## src/rtl/ram_fifo_ctrl_if.sv

```systemverilog
// User-side and RAM-side bus of the ram_fifo_ctrl FIFO controller.
// o_Overflow/o_Underflow exist only when RAM_FIFO_ERR_FLAGS_EN is defined.
interface ram_fifo_ctrl_if #(
    parameter int unsigned WIDTH = 16,
    parameter int unsigned DEPTH = 256
);
    localparam int unsigned AW = $clog2(DEPTH);
    localparam int unsigned CW = AW + 1;

    logic             i_Wr_DV;
    logic [WIDTH-1:0] i_Wr_Data;
    logic             o_Full;
    logic             o_AF;
    logic             i_Rd_En;
    logic             o_Rd_DV;
    logic [WIDTH-1:0] o_Rd_Data;
    logic             o_Empty;
    logic             o_AE;
    logic [CW-1:0]    o_Count;
    logic [AW-1:0]    o_Ram_Wr_Addr;
    logic             o_Ram_Wr_DV;
    logic [WIDTH-1:0] o_Ram_Wr_Data;
    logic [AW-1:0]    o_Ram_Rd_Addr;
    logic             o_Ram_Rd_En;
    logic             i_Ram_Rd_DV;
    logic [WIDTH-1:0] i_Ram_Rd_Data;
`ifdef RAM_FIFO_ERR_FLAGS_EN
    logic             o_Overflow;
    logic             o_Underflow;

    modport slave (
        input  i_Wr_DV, i_Wr_Data, i_Rd_En, i_Ram_Rd_DV, i_Ram_Rd_Data,
        output o_Full, o_AF, o_Rd_DV, o_Rd_Data, o_Empty, o_AE, o_Count,
        output o_Ram_Wr_Addr, o_Ram_Wr_DV, o_Ram_Wr_Data, o_Ram_Rd_Addr, o_Ram_Rd_En,
        output o_Overflow, o_Underflow
    );
    modport master (
        output i_Wr_DV, i_Wr_Data, i_Rd_En, i_Ram_Rd_DV, i_Ram_Rd_Data,
        input  o_Full, o_AF, o_Rd_DV, o_Rd_Data, o_Empty, o_AE, o_Count,
        input  o_Ram_Wr_Addr, o_Ram_Wr_DV, o_Ram_Wr_Data, o_Ram_Rd_Addr, o_Ram_Rd_En,
        input  o_Overflow, o_Underflow
    );
`else
    modport slave (
        input  i_Wr_DV, i_Wr_Data, i_Rd_En, i_Ram_Rd_DV, i_Ram_Rd_Data,
        output o_Full, o_AF, o_Rd_DV, o_Rd_Data, o_Empty, o_AE, o_Count,
        output o_Ram_Wr_Addr, o_Ram_Wr_DV, o_Ram_Wr_Data, o_Ram_Rd_Addr, o_Ram_Rd_En
    );
    modport master (
        output i_Wr_DV, i_Wr_Data, i_Rd_En, i_Ram_Rd_DV, i_Ram_Rd_Data,
        input  o_Full, o_AF, o_Rd_DV, o_Rd_Data, o_Empty, o_AE, o_Count,
        input  o_Ram_Wr_Addr, o_Ram_Wr_DV, o_Ram_Wr_Data, o_Ram_Rd_Addr, o_Ram_Rd_En
    );
`endif
endinterface

```

## src/rtl/ram_fifo_ctrl.sv

```systemverilog
// FWFT FIFO controller over a dual-port RAM with 1-cycle read latency, using a 2-entry prefetch buffer.
// Optional sticky o_Overflow/o_Underflow ports when RAM_FIFO_ERR_FLAGS_EN is defined.
module ram_fifo_ctrl #(
    parameter int unsigned WIDTH    = 16,
    parameter int unsigned DEPTH    = 256,
    parameter int unsigned AF_LEVEL = DEPTH - 4,
    parameter int unsigned AE_LEVEL = 4
) (
    input logic            i_Clk,
    input logic            i_Rst_L,
    ram_fifo_ctrl_if.slave bus
);
    localparam int unsigned AW = $clog2(DEPTH);
    localparam int unsigned CW = AW + 1;
    localparam logic [CW-1:0] FULL_LVL = CW'(DEPTH);
    localparam logic [CW-1:0] AF_LVL   = CW'(AF_LEVEL);
    localparam logic [CW-1:0] AE_LVL   = CW'(AE_LEVEL);

    logic [AW-1:0]    wr_ptr, rd_ptr;
    logic [CW-1:0]    ram_cnt, ram_cnt_n, count, count_n;
    logic             in_flight;
    logic             head_v, head_v_n, skid_v, skid_v_n;
    logic [WIDTH-1:0] head_d, head_d_n, skid_d, skid_d_n;
    logic             full_q, af_q, empty_q, ae_q;
    logic             push, pop, ret, issue;
    logic [1:0]       occ;

    // Handshake qualification and RAM read issue decision
    always_comb begin
        push  = bus.i_Wr_DV & ~full_q;
        pop   = head_v & bus.i_Rd_En;
        ret   = bus.i_Ram_Rd_DV & in_flight;
        occ   = 2'(head_v) + 2'(skid_v) + 2'(in_flight) - 2'(pop);
        issue = (ram_cnt != '0) && (occ < 2'd2);
        ram_cnt_n = ram_cnt + CW'(push) - CW'(issue);
        case ({push, pop})
            2'b10:   count_n = count + CW'(1);
            2'b01:   count_n = count - CW'(1);
            default: count_n = count;
        endcase
    end

    // Prefetch buffer: pop shifts the skid entry up, then a returning word fills the first free slot
    always_comb begin
        head_v_n = head_v;
        head_d_n = head_d;
        skid_v_n = skid_v;
        skid_d_n = skid_d;
        if (pop) begin
            head_v_n = skid_v;
            head_d_n = skid_d;
            skid_v_n = 1'b0;
        end
        if (ret) begin
            if (!head_v_n) begin
                head_v_n = 1'b1;
                head_d_n = bus.i_Ram_Rd_Data;
            end else begin
                skid_v_n = 1'b1;
                skid_d_n = bus.i_Ram_Rd_Data;
            end
        end
    end

    always_ff @(posedge i_Clk) begin
        if (!i_Rst_L) begin
            wr_ptr    <= '0;
            rd_ptr    <= '0;
            ram_cnt   <= '0;
            count     <= '0;
            in_flight <= 1'b0;
            head_v    <= 1'b0;
            head_d    <= '0;
            skid_v    <= 1'b0;
            skid_d    <= '0;
            full_q    <= 1'b0;
            af_q      <= (AF_LVL == '0);
            empty_q   <= 1'b1;
            ae_q      <= 1'b1;
        end else begin
            if (push)  wr_ptr <= wr_ptr + AW'(1);
            if (issue) rd_ptr <= rd_ptr + AW'(1);
            ram_cnt   <= ram_cnt_n;
            count     <= count_n;
            in_flight <= issue;
            head_v    <= head_v_n;
            head_d    <= head_d_n;
            skid_v    <= skid_v_n;
            skid_d    <= skid_d_n;
            // Flags track the post-edge count so they always agree with o_Count
            full_q    <= (count_n == FULL_LVL);
            af_q      <= (count_n >= AF_LVL);
            empty_q   <= (count_n == '0);
            ae_q      <= (count_n <= AE_LVL);
        end
    end

`ifdef RAM_FIFO_ERR_FLAGS_EN
    logic ovf_q, udf_q;

    always_ff @(posedge i_Clk) begin
        if (!i_Rst_L) begin
            ovf_q <= 1'b0;
            udf_q <= 1'b0;
        end else begin
            ovf_q <= ovf_q | (bus.i_Wr_DV & full_q);
            udf_q <= udf_q | (bus.i_Rd_En & ~head_v);
        end
    end

    assign bus.o_Overflow  = ovf_q;
    assign bus.o_Underflow = udf_q;
`endif

    assign bus.o_Full        = full_q;
    assign bus.o_AF          = af_q;
    assign bus.o_Empty       = empty_q;
    assign bus.o_AE          = ae_q;
    assign bus.o_Count       = count;
    assign bus.o_Rd_DV       = head_v;
    assign bus.o_Rd_Data     = head_d;
    assign bus.o_Ram_Wr_DV   = push;
    assign bus.o_Ram_Wr_Addr = wr_ptr;
    assign bus.o_Ram_Wr_Data = bus.i_Wr_Data;
    assign bus.o_Ram_Rd_En   = issue;
    assign bus.o_Ram_Rd_Addr = rd_ptr;
endmodule

```

## src/flat_wrapper.sv

```systemverilog
// flat-port wrapper written by rule: the top's interface ports become plain ports
module ram_fifo_ctrl_flat 
#(
    parameter int unsigned WIDTH    = 16,
    parameter int unsigned DEPTH    = 256,
    parameter int unsigned AF_LEVEL = DEPTH - 4,
    parameter int unsigned AE_LEVEL = 4
)
  (i_Clk, i_Rst_L, bus_i_Wr_DV, bus_i_Wr_Data, bus_i_Rd_En, bus_i_Ram_Rd_DV, bus_i_Ram_Rd_Data, bus_o_Full, bus_o_AF, bus_o_Rd_DV, bus_o_Rd_Data, bus_o_Empty, bus_o_AE, bus_o_Count, bus_o_Ram_Wr_Addr, bus_o_Ram_Wr_DV, bus_o_Ram_Wr_Data, bus_o_Ram_Rd_Addr, bus_o_Ram_Rd_En);
  ram_fifo_ctrl_if #(.WIDTH(WIDTH), .DEPTH(DEPTH)) bus_i ();
  input logic i_Clk;
  input logic i_Rst_L;
  input wire logic [$bits(bus_i.i_Wr_DV)-1:0] bus_i_Wr_DV;
  input wire logic [$bits(bus_i.i_Wr_Data)-1:0] bus_i_Wr_Data;
  input wire logic [$bits(bus_i.i_Rd_En)-1:0] bus_i_Rd_En;
  input wire logic [$bits(bus_i.i_Ram_Rd_DV)-1:0] bus_i_Ram_Rd_DV;
  input wire logic [$bits(bus_i.i_Ram_Rd_Data)-1:0] bus_i_Ram_Rd_Data;
  output wire logic [$bits(bus_i.o_Full)-1:0] bus_o_Full;
  output wire logic [$bits(bus_i.o_AF)-1:0] bus_o_AF;
  output wire logic [$bits(bus_i.o_Rd_DV)-1:0] bus_o_Rd_DV;
  output wire logic [$bits(bus_i.o_Rd_Data)-1:0] bus_o_Rd_Data;
  output wire logic [$bits(bus_i.o_Empty)-1:0] bus_o_Empty;
  output wire logic [$bits(bus_i.o_AE)-1:0] bus_o_AE;
  output wire logic [$bits(bus_i.o_Count)-1:0] bus_o_Count;
  output wire logic [$bits(bus_i.o_Ram_Wr_Addr)-1:0] bus_o_Ram_Wr_Addr;
  output wire logic [$bits(bus_i.o_Ram_Wr_DV)-1:0] bus_o_Ram_Wr_DV;
  output wire logic [$bits(bus_i.o_Ram_Wr_Data)-1:0] bus_o_Ram_Wr_Data;
  output wire logic [$bits(bus_i.o_Ram_Rd_Addr)-1:0] bus_o_Ram_Rd_Addr;
  output wire logic [$bits(bus_i.o_Ram_Rd_En)-1:0] bus_o_Ram_Rd_En;
  assign bus_i.i_Wr_DV = bus_i_Wr_DV;
  assign bus_i.i_Wr_Data = bus_i_Wr_Data;
  assign bus_i.i_Rd_En = bus_i_Rd_En;
  assign bus_i.i_Ram_Rd_DV = bus_i_Ram_Rd_DV;
  assign bus_i.i_Ram_Rd_Data = bus_i_Ram_Rd_Data;
  assign bus_o_Full = bus_i.o_Full;
  assign bus_o_AF = bus_i.o_AF;
  assign bus_o_Rd_DV = bus_i.o_Rd_DV;
  assign bus_o_Rd_Data = bus_i.o_Rd_Data;
  assign bus_o_Empty = bus_i.o_Empty;
  assign bus_o_AE = bus_i.o_AE;
  assign bus_o_Count = bus_i.o_Count;
  assign bus_o_Ram_Wr_Addr = bus_i.o_Ram_Wr_Addr;
  assign bus_o_Ram_Wr_DV = bus_i.o_Ram_Wr_DV;
  assign bus_o_Ram_Wr_Data = bus_i.o_Ram_Wr_Data;
  assign bus_o_Ram_Rd_Addr = bus_i.o_Ram_Rd_Addr;
  assign bus_o_Ram_Rd_En = bus_i.o_Ram_Rd_En;
  ram_fifo_ctrl #(.WIDTH(WIDTH), .DEPTH(DEPTH), .AF_LEVEL(AF_LEVEL), .AE_LEVEL(AE_LEVEL)) u_core (.i_Clk(i_Clk), .i_Rst_L(i_Rst_L), .bus(bus_i));
endmodule
```

## config.mk

```make
export PLATFORM = ihp-sg13g2
export DESIGN_NAME = ram_fifo_ctrl_flat
export DESIGN_NICKNAME = d
export VERILOG_FILES = /design/src/rtl/ram_fifo_ctrl_if.sv /design/src/rtl/ram_fifo_ctrl.sv /design/src/flat_wrapper.sv
export SDC_FILE = /design/constraint.sdc
export NUM_CORES = 1
export LEC_CHECK = 0
export CAP_MARGIN = 20
export CORE_ASPECT_RATIO = 0.8
export CORE_UTILIZATION = 45
export CTS_BUF_LIST = sg13g2_buf_16
export CTS_CLUSTER_DIAMETER = 150
export CTS_CLUSTER_SIZE = 8
export DETAILED_ROUTE_END_ITERATION = 7
export DONT_BUFFER_PORTS = 1
export SETUP_SLACK_MARGIN = 0.02
export SYNTH_ARGS = -nofsm -noshare
export SYNTH_HDL_FRONTEND = slang
export SYNTH_SLANG_ARGS = --single-unit
```

## constraint.sdc

```tcl
create_clock -name i_Clk -period 1.4 [get_ports i_Clk]
set_clock_uncertainty 0.15 [all_clocks]
set_input_delay 0.28 -clock i_Clk [delete_from_list [all_inputs] [get_ports i_Clk]]
set_output_delay 0.28 -clock i_Clk [all_outputs]
set_load 0.02 [all_outputs]
```

## Word-level counts from Yosys, hierarchy flattened

Cells that the tools add are included.

| storage, ports and cells | value |
|---|---|
| flip-flop bits (word level) | 73 |
| input port bits | 37 |
| logic and storage cells | 45 |

| cells by class | value |
|---|---|
| add/subtract/negate cells | 9 |
| $lt $le $gt $ge | 3 |
| equal/unequal tests | 3 |
| muxes and demuxes | 9 |
| bitwise gates (word level) | 4 |
| reductions and logical operators | 4 |

Operators with widths:

| kind | number |
|---|---|
| $mux W16 | 3 |
| $pmux W9 S2 | 1 |
| $add A8 B1 Y8 const B | 2 |
| $add A9 B1 Y9 | 1 |
| $add A9 B1 Y9 const B | 1 |
| $eq A9 B9 Y1 const B | 1 |
| $ge A9 B8 Y1 const B | 1 |
| $le A9 B3 Y1 const B | 1 |
| $logic_not A9 Y1 | 1 |
| $reduce_bool A9 Y1 | 1 |
| $sub A9 B1 Y9 | 1 |
| $sub A9 B1 Y9 const B | 1 |
| $mux W1 | 5 |
| $and A1 B1 Y1 | 3 |
| $add A1 B1 Y2 | 1 |
| $add A2 B1 Y2 | 1 |
| $eq A2 B1 Y1 const B | 1 |
| $eq A2 B2 Y1 const B | 1 |
| $lt A2 B2 Y1 const B | 1 |
| $reduce_and A2 Y1 | 1 |
| $sub A2 B1 Y2 | 1 |
| $logic_and A1 B1 Y1 | 1 |
| $not A1 Y1 | 1 |

## Logic depth before layout (Yosys ltp)

Gate-level depths: netlist of run 1.

| logic depth | value |
|---|---|
| depth after elaboration | 6 |
| depth in mapped cells | 8 |

## Worst setup path before layout of run 1

OpenSTA, ideal clock, no wires.

| timing path | value |
|---|---|
| path type | register -> register |
| from | register u_core.count[0], in the netlist u_core.bus.o_Count[0] |
| to | register u_core.af_q, in the netlist u_core.bus.o_AF |
| setup time | 0.117 ns |
| arrival | 1.173 ns |
| required time | 1.133 ns |
| setup slack | -0.039 ns |
| cell stages (with the launch flop) | 7 |
| path buffers | 1 |
| cell sequence | dfrbpq_1 -> buf_8 -> nand4_1 -> nor3_2 -> mux2_1 -> a221oi_1 -> a21o_1 |

| on the way | value |
|---|---|
| cells in the longest elaborated chain, start to end | 3 |
| elaborated cells on any way between the ends | 4 |
| those cells by class | add/sub (2); order compare (1); mux (1) |

Ends and longest elaborated chain:

| what | RTL line | RTL |
|---|---|---|
| start: declaration | ram_fifo_ctrl.sv:20 | `logic [CW-1:0] ram_cnt, ram_cnt_n, count, count_n;` |
| start signal: assignment | ram_fifo_ctrl.sv:84 | `count <= count_n;` |
| $sub A9 B1 Y9 / $add A9 B1 Y9 (equally long branches) | ram_fifo_ctrl.sv:38, ram_fifo_ctrl.sv:37 |  |
| $pmux W9 S2 (*) | ram_fifo_ctrl.sv:36 | `case ({push, pop})` |
| $ge A9 B8 Y1 (*) | ram_fifo_ctrl.sv:92 | `af_q <= (count_n >= AF_LVL);` |
| end signal: assignment | ram_fifo_ctrl.sv:77 | `af_q <= (AF_LVL == '0);` |
| end signal: assignment | ram_fifo_ctrl.sv:92 |  |
| end: declaration | ram_fifo_ctrl.sv:24 | `logic full_q, af_q, empty_q, ae_q;` |

Every way passes the cells marked *; elsewhere a longest branch is shown, timed or not.
A chain may end at the register's enable or synchronous reset.

## Worst setup path after layout of run 1

| timing path | value |
|---|---|
| from | register u_core.count[3], in the netlist u_core.bus.o_Count[3] |
| to | register u_core.count[7], in the netlist u_core.bus.o_Count[7] |

| on the way | value |
|---|---|
| cells in the longest elaborated chain, start to end | 2 |
| elaborated cells on any way between the ends | 3 |
| those cells by class | add/sub (2); mux (1) |

Ends and longest elaborated chain:

| what | RTL line |
|---|---|
| $sub A9 B1 Y9 / $add A9 B1 Y9 (equally long branches) | ram_fifo_ctrl.sv:38, ram_fifo_ctrl.sv:37 |
| $pmux W9 S2 (*) | ram_fifo_ctrl.sv:36 |

Marks and branches as above.

==> impl_metrics.env, run 1 <==
export IMPL_synthCells=452
export IMPL_drtIter0Drc=227
export IMPL_multi_input_area_sq_um=3320
export IMPL_grt_pass1_vias=3263
export IMPL_setup_slack_ns=0.00963
export IMPL_power_switching_uw=1520
export IMPL_place_ws_ns=-0.0497
export IMPL_period_share=0.993
export IMPL_syn_area_sq_um=7380
export IMPL_synth_ff_type="dfrbpq_1"
export IMPL_wl_metal4_um=460
export IMPL_critPathLaunchType="flip-flop"
export IMPL_syn_area_per_cell_sq_um=16.3
export IMPL_cts_buffer_depth=2
export IMPL_yosys_area_share_simple=0.233
export IMPL_pwr_share_seq=0.473
export IMPL_fmax_mhz=719
export IMPL_powerDensity_nw_per_um2=761
export IMPL_synthMuxAreaShare=0.0568
export IMPL_intPower_uw=5380
export IMPL_clk_pin_slew_ns=0.02
export IMPL_numCtsBuffers=17
export IMPL_ys_warnings_count=1
export IMPL_post_drt_wl_per_cell_um=23.5
export IMPL_antenna_found_initial=0
export IMPL_grt_pass1_wl_mm=21.3
export IMPL_crit_fanout=4
export IMPL_die_w_um=178
export IMPL_port_buffers=0
export IMPL_grt_remaining_overflow=0
export IMPL_dr_pass1_iters=4
export IMPL_layout_area_seq_sq_um=3590
export IMPL_ir_worst_vdd_mv=14.2
export IMPL_crit_arrival_ns=1.34
export IMPL_finalSetupViolations=0
export IMPL_grt_use_total=0.0706
export IMPL_via_per_inst=5.62
export IMPL_rsz0062_at_grt="yes"
export IMPL_p_clk_frac=0.367
export IMPL_status="finished, violations left"
export IMPL_cts_max_level=4
export IMPL_synth_compound_area_share=0.0902
export IMPL_drive_above_1_share=0.110
export IMPL_ys_ff_latch=73
export IMPL_end_kind="flip-flop"
export IMPL_fin_nets=617
export IMPL_wl_metal2_mm=7.37
export IMPL_route_detailed_drc=0
export IMPL_drv_cap=0
export IMPL_clock_latency_ns=0.22
export IMPL_seq_area_frac_synth=0.485
export IMPL_layout_common_cells="73 x tiehi, 70 x buf_1, 64 x dfrbpq_1"
export IMPL_drv_fanout=1
export IMPL_area_growth_pct=23.0
export IMPL_n_tap_cell=0
export IMPL_p_comb_frac=0.160
export IMPL_final_common_cell="tiehi"
export IMPL_cts_tree="built"
export IMPL_final_util=0.581
export IMPL_dieArea_sq_um=26600
export IMPL_routabilityCongestion=0.507
export IMPL_finalMaxSlewViolations=0
export IMPL_failed_checks="fanout limit"
export IMPL_hold_violations=0
export IMPL_boundaryPins=101
export IMPL_critical_path_class="reg -> reg"
export IMPL_synth_cell_types=37
export IMPL_design_core_area_sq_um=15600
export IMPL_slew_headroom=0.893
export IMPL_worstHoldPathType="in -> reg"
export IMPL_p_sw_frac=0.220
export IMPL_power_leakage_uw=0.466
export IMPL_rows=29
export IMPL_fill_cells=817
export IMPL_grt_max_degree=25
export IMPL_synth_comb_area_leader="simple AND/OR/NAND/NOR gates"
export IMPL_worstPathRequired_ns=1.35
export IMPL_num_antenna_cells=0
export IMPL_worst_pin_slew_ns=0.268
export IMPL_ant_nets=0
export IMPL_dieHeight_um=150
export IMPL_synth_xor_area_share=0.0571
export IMPL_cts_sinks=73
export IMPL_initial_utilization=0.472
export IMPL_vias=3333
export IMPL_min_period_ns=1.39
export IMPL_hpwl_mm=10.2
export IMPL_cts_root_buf="buf_16"
export IMPL_dr_wl_metal3_mm=6.10
export IMPL_routed_wl_mm=13.9
[what timing repair did]
action | in CTS | in global routing
setup buffers | 0 | 16
gates resized for setup | 3 | 25
pin swaps | 0 | 13
hold buffers | 0 | 0
endpoints found under the setup margin | 5 | 33
[layer usage]
layer / track usage / part of all wire / vias up
Metal1: - / - / 1764
Metal4: 0.00241 / 0.033 / 0
Metal5: 0 / 0 / -
Metal2: 0.176 / 0.53 / 1475
Metal3: 0.111 / 0.44 / 94
[worst paths after layout]
| path | start | to | slack, ns | cells past startpoint |
|---|---|---|---|---|
| min reg2reg | u_core.skid_v | u_core.skid_v | 0.17 | 2 |
| max | u_core.bus.o_Count[3] | u_core.bus.o_Count[7] | 0.01 | 6 |
| max reg2reg | u_core.bus.o_Count[3] | u_core.bus.o_Count[7] | 0.01 | 6 |
| min | i_Rst_L | u_core.bus.o_AE | 0.006 | 1 |
[cell families after synthesis]
| logic type | Yosys count |
|---|---|
| and+or+nand+nor | 197 |
| DFF | 73 |
| AOI/OAI and AO/OA | 68 |
| buffers and inverters | 61 |
| xor gates and xnor gates | 29 |
| muxes | 23 |
| other | 1 |
[flip-flops by register name, summed over array words and instances (netlist names), 8 cells and up]
register                  flops
u_core.bus.o_Rd_Data         16
u_core.bus.o_Ram_Rd_Addr      8
u_core.ram_cnt                9
u_core.bus.o_Count            9
u_core.bus.o_Ram_Wr_Addr      8
u_core.skid_d                16
[power by group through the flow]
stage	registers [uW]	logic, uW	clock network (uW)
final	3270	1100	2530
after global routing	3290	1220	2670
after CTS	3260	987	2580
after detailed placement	3270	962	0
after global placement	3260	947	0
after floorplan	3280	754	0
[area by class of cell]
class | count | area share
Sequential cell | 73 | 0.396
Multi-Input combinational cell | 317 | 0.366
Clock buffer | 17 | 0.0850
Timing Repair Buffer | 85 | 0.0770
Tie cell | 73 | 0.0584
Clock inverter | 15 | 0.00900
Inverter | 13 | 0.00860
[through the flow]
step           setup TNS [ns]  total power, uW  cell area (sq um)  hold WS, ns  std cells
6_report                    0             6900               9070      0.00637        593
5_1_grt                -0.224             7180               9070      0.00160        593
4_1_cts                     0             6820               8840       0.0147        577
3_5_place_dp           -0.216             4230               7960        0.175        545
3_3_place_gp          -0.0261             4210               7960        0.167        545
2_1_floorplan        -0.00872             4030               7910        0.142        524
[cell usage after synthesis, types with 9 or more instances]
cell | number | area (sq um)
dfrbpq_1 | 73 | 3580
nor2_1 | 58 | 421
a21oi_1 | 49 | 445
nand2_1 | 45 | 327
buf_1 | 34 | 247
and2_1 | 32 | 290
mux2_1 | 22 | 399
xnor2_1 | 19 | 276
nor4_1 | 12 | 131
inv_1 | 11 | 59.9
nor3_1 | 11 | 99.8
xor2_1 | 10 | 145
nand4_1 | 9 | 98.0
[worst max-delay path, stage by stage, from the launching register on]
cell and delay [ns]:
dfrbpq_2 0.18, or4_2 0.28, nor4_1 0.23, buf_1 0.16
a22oi_1 0.09, xor2_1 0.12, nor2_1 0.05
Note: power is estimated with default switching activity, not from simulation.
==> inputs of run 2 (changes only) <==
- CELL_PAD_IN_SITES_DETAIL_PLACEMENT: not set -> 2
- CELL_PAD_IN_SITES_GLOBAL_PLACEMENT: not set -> 2
- CORE_UTILIZATION: 45 -> 37
- PLACE_DENSITY_LB_ADDON: not set -> 0.1
==> run 2 against run 1 <==
Effect of this change:
- the flow still finishes with violations (fanout limit)
- cell area is 2.6% higher
- hold slack better by 0.0025 ns
- clock-buffer cell count stayed put
- power is 2.2% higher
- sequential power hardly changed
- fmax is 1.2% higher
- largest power group unchanged
- highest routed layer unchanged
==> impl_metrics.env, run 2 (synthesis results as in run 1) <==
export IMPL_crit_fanout=4
export IMPL_port_buffers=0
export IMPL_clock_latency_ns=0.21
export IMPL_r2r_start="u_core.bus.o_Count[0]"
export IMPL_route_detailed_drc=0
export IMPL_grt_use_total=0.0730
export IMPL_wl_metal4_um=73
export IMPL_via_per_inst=5.55
export IMPL_area_growth_pct=26.2
export IMPL_fmax_mhz=728
export IMPL_crit_arrival_ns=1.32
export IMPL_ant_nets=0
export IMPL_routabilityCongestion=0.492
export IMPL_antenna_found_initial=0
export IMPL_dieHeight_um=161
export IMPL_status="finished, violations left"
export IMPL_finalSetupViolations=0
export IMPL_power_leakage_uw=0.680
export IMPL_holdPathEnd="u_core.skid_d[5]"
export IMPL_cts_tree="built"
export IMPL_routed_wl_mm=16.5
export IMPL_reg2reg_slack_ns=0.03
export IMPL_crit_path_cell_trace="or4_2 -> nand3b_1 -> mux2_1 -> a221oi_1 -> a21o_1"
export IMPL_fin_nets=648
export IMPL_boundaryPins=101
export IMPL_post_drt_wl_per_cell_um=26.7
export IMPL_placed_area_sq_um=8150
export IMPL_clk_pin_slew_ns=0.02
export IMPL_numCtsBuffers=17
export IMPL_end_kind="flip-flop"
export IMPL_dr_wl_metal3_mm=7.41
export IMPL_r2r_end="u_core.bus.o_AF"
export IMPL_failed_checks="fanout limit"
export IMPL_tns_ns=0
export IMPL_top_layer="Metal4"
export IMPL_fin_area_sq_um=9310
export IMPL_min_delay_path_depth=1
export IMPL_critical_path_class="reg -> reg"
export IMPL_powerDensity_nw_per_um2=758
export IMPL_grt_pass1_vias=3780
export IMPL_vias=3417
export IMPL_cts_max_level=4
export IMPL_drv_fanout=1
export IMPL_drv_cap=0
export IMPL_hold_buffers=0
export IMPL_die_w_um=193
export IMPL_layout_common_cells="91 x buf_1, 73 x tiehi, 64 x dfrbpq_1"
export IMPL_drive_above_1_share=0.123
export IMPL_slew_headroom=0.894
export IMPL_grt_pass1_wl_mm=26.0
export IMPL_wl_metal2_mm=8.96
export IMPL_ir_worst_vdd_mv=27.8
export IMPL_min_period_ns=1.37
export IMPL_worstHoldPathType="in -> reg"
export IMPL_rows=33
export IMPL_fill_cells=1284
export IMPL_dieArea_sq_um=31100
export IMPL_period_share=0.981
export IMPL_finalMaxSlewViolations=0
export IMPL_drtIter0Drc=138
export IMPL_worst_pin_slew_ns=0.265
export IMPL_fin_hold_ws_ns=0.00891
export IMPL_worstRegToRegCells=5
export IMPL_slowest_stage="or4_2"
export IMPL_min_from="i_Rst_L"
export IMPL_final_common_cell="buf_1"
export IMPL_worstPathRequired_ns=1.35
export IMPL_num_antenna_cells=0
export IMPL_grt_remaining_overflow=0
export IMPL_initial_utilization=0.376
export IMPL_n_tap_cell=0
export IMPL_dr_pass1_iters=4
export IMPL_design_core_area_sq_um=19600
export IMPL_hold_violations=0
export IMPL_hpwl_mm=12.7
export IMPL_rsz0062_at_grt="yes"
export IMPL_cts_root_buf="buf_16"
export IMPL_critPathLaunchType="flip-flop"
export IMPL_grt_max_degree=25
export IMPL_slowest_delay_ns=0.28
export IMPL_cts_buffer_depth=2
export IMPL_cts_sinks=73
run 2: cell types whose count changed in the layout (fill, tap and decap cells not counted), moves of 2 or more:
cell and change:
buf_1 +21, buf_2 +10, buf_4 -2, inv_1 -8
run 2: critical path, delay by kind of cell (launching register included):
family / cells / cell delay (ns)
compound gates: 2 / 0.29
flops: 1 / 0.18
mux: 1 / 0.17
simple gates: 2 / 0.47
run 2: layer usage:
metal | global-route usage | vias up
Metal1 | - | 1819
Metal2 | 0.180 | 1570
Metal3 | 0.118 | 28
Metal4 | 0 | 0
Metal5 | 0 | -
run 2: where the power goes:
group / total [uW] / internal, uW / switching (uW)
Sequential: 3250 / 3120 / 126
Clock: 2490 / 1760 / 730
Combinational: 1320 / 595 / 724
Total: 7060 / 5480 / 1580
run 2: what timing repair did:
action                                  CTS  global route
endpoints found under the setup margin   21            30
setup buffers                             5            20
resized for setup                         7            29
pin swaps                                 5            21
run 2: worst max path at each step:
| stage | to | from | cells after the start | slack, ns |
|---|---|---|---|---|
| finish | u_core.bus.o_AF | u_core.bus.o_Count[0] | 5 | 0.03 |
| global placement | u_core.bus.o_AF | bus_i_Wr_DV | 6 | -0.05 |
| detailed placement | u_core.ram_cnt[3] | u_core.ram_cnt[2] | 5 | -0.09 |
| CTS | bus_o_Ram_Rd_En | u_core.ram_cnt[5] | 3 | 0.002 |
| floorplan | u_core.bus.o_AF | u_core.bus.o_Count[3] | 6 | -0.009 |
| global route | u_core.bus.o_Count[7] | u_core.bus.o_Count[0] | 7 | -0.06 |
run 2: per-stage QoR:
stage | utilization | power, uW | worst slack, ns | std cells
after CTS | 0.461 | 7000 | 0.00236 | 596
after global routing | 0.474 | 7370 | -0.0579 | 616
final | 0.474 | 7060 | 0.0263 | 616
after global placement | 0.415 | 4340 | -0.0470 | 567
after detailed placement | 0.415 | 4410 | -0.0910 | 567
after floorplan | - | 4030 | -0.00872 | 524
run 2: cell type report:
cell class              count  area (sq um)  share of cell area
repair buffers            116           982               0.105
multi-input cells         317          3320               0.357
clock inverters             7          38.1             0.00409
inverters                  13          78.0             0.00838
clock buffers              17           771              0.0828
flip-flops and latches     73          3590               0.386
tie cells                  73           530              0.0569
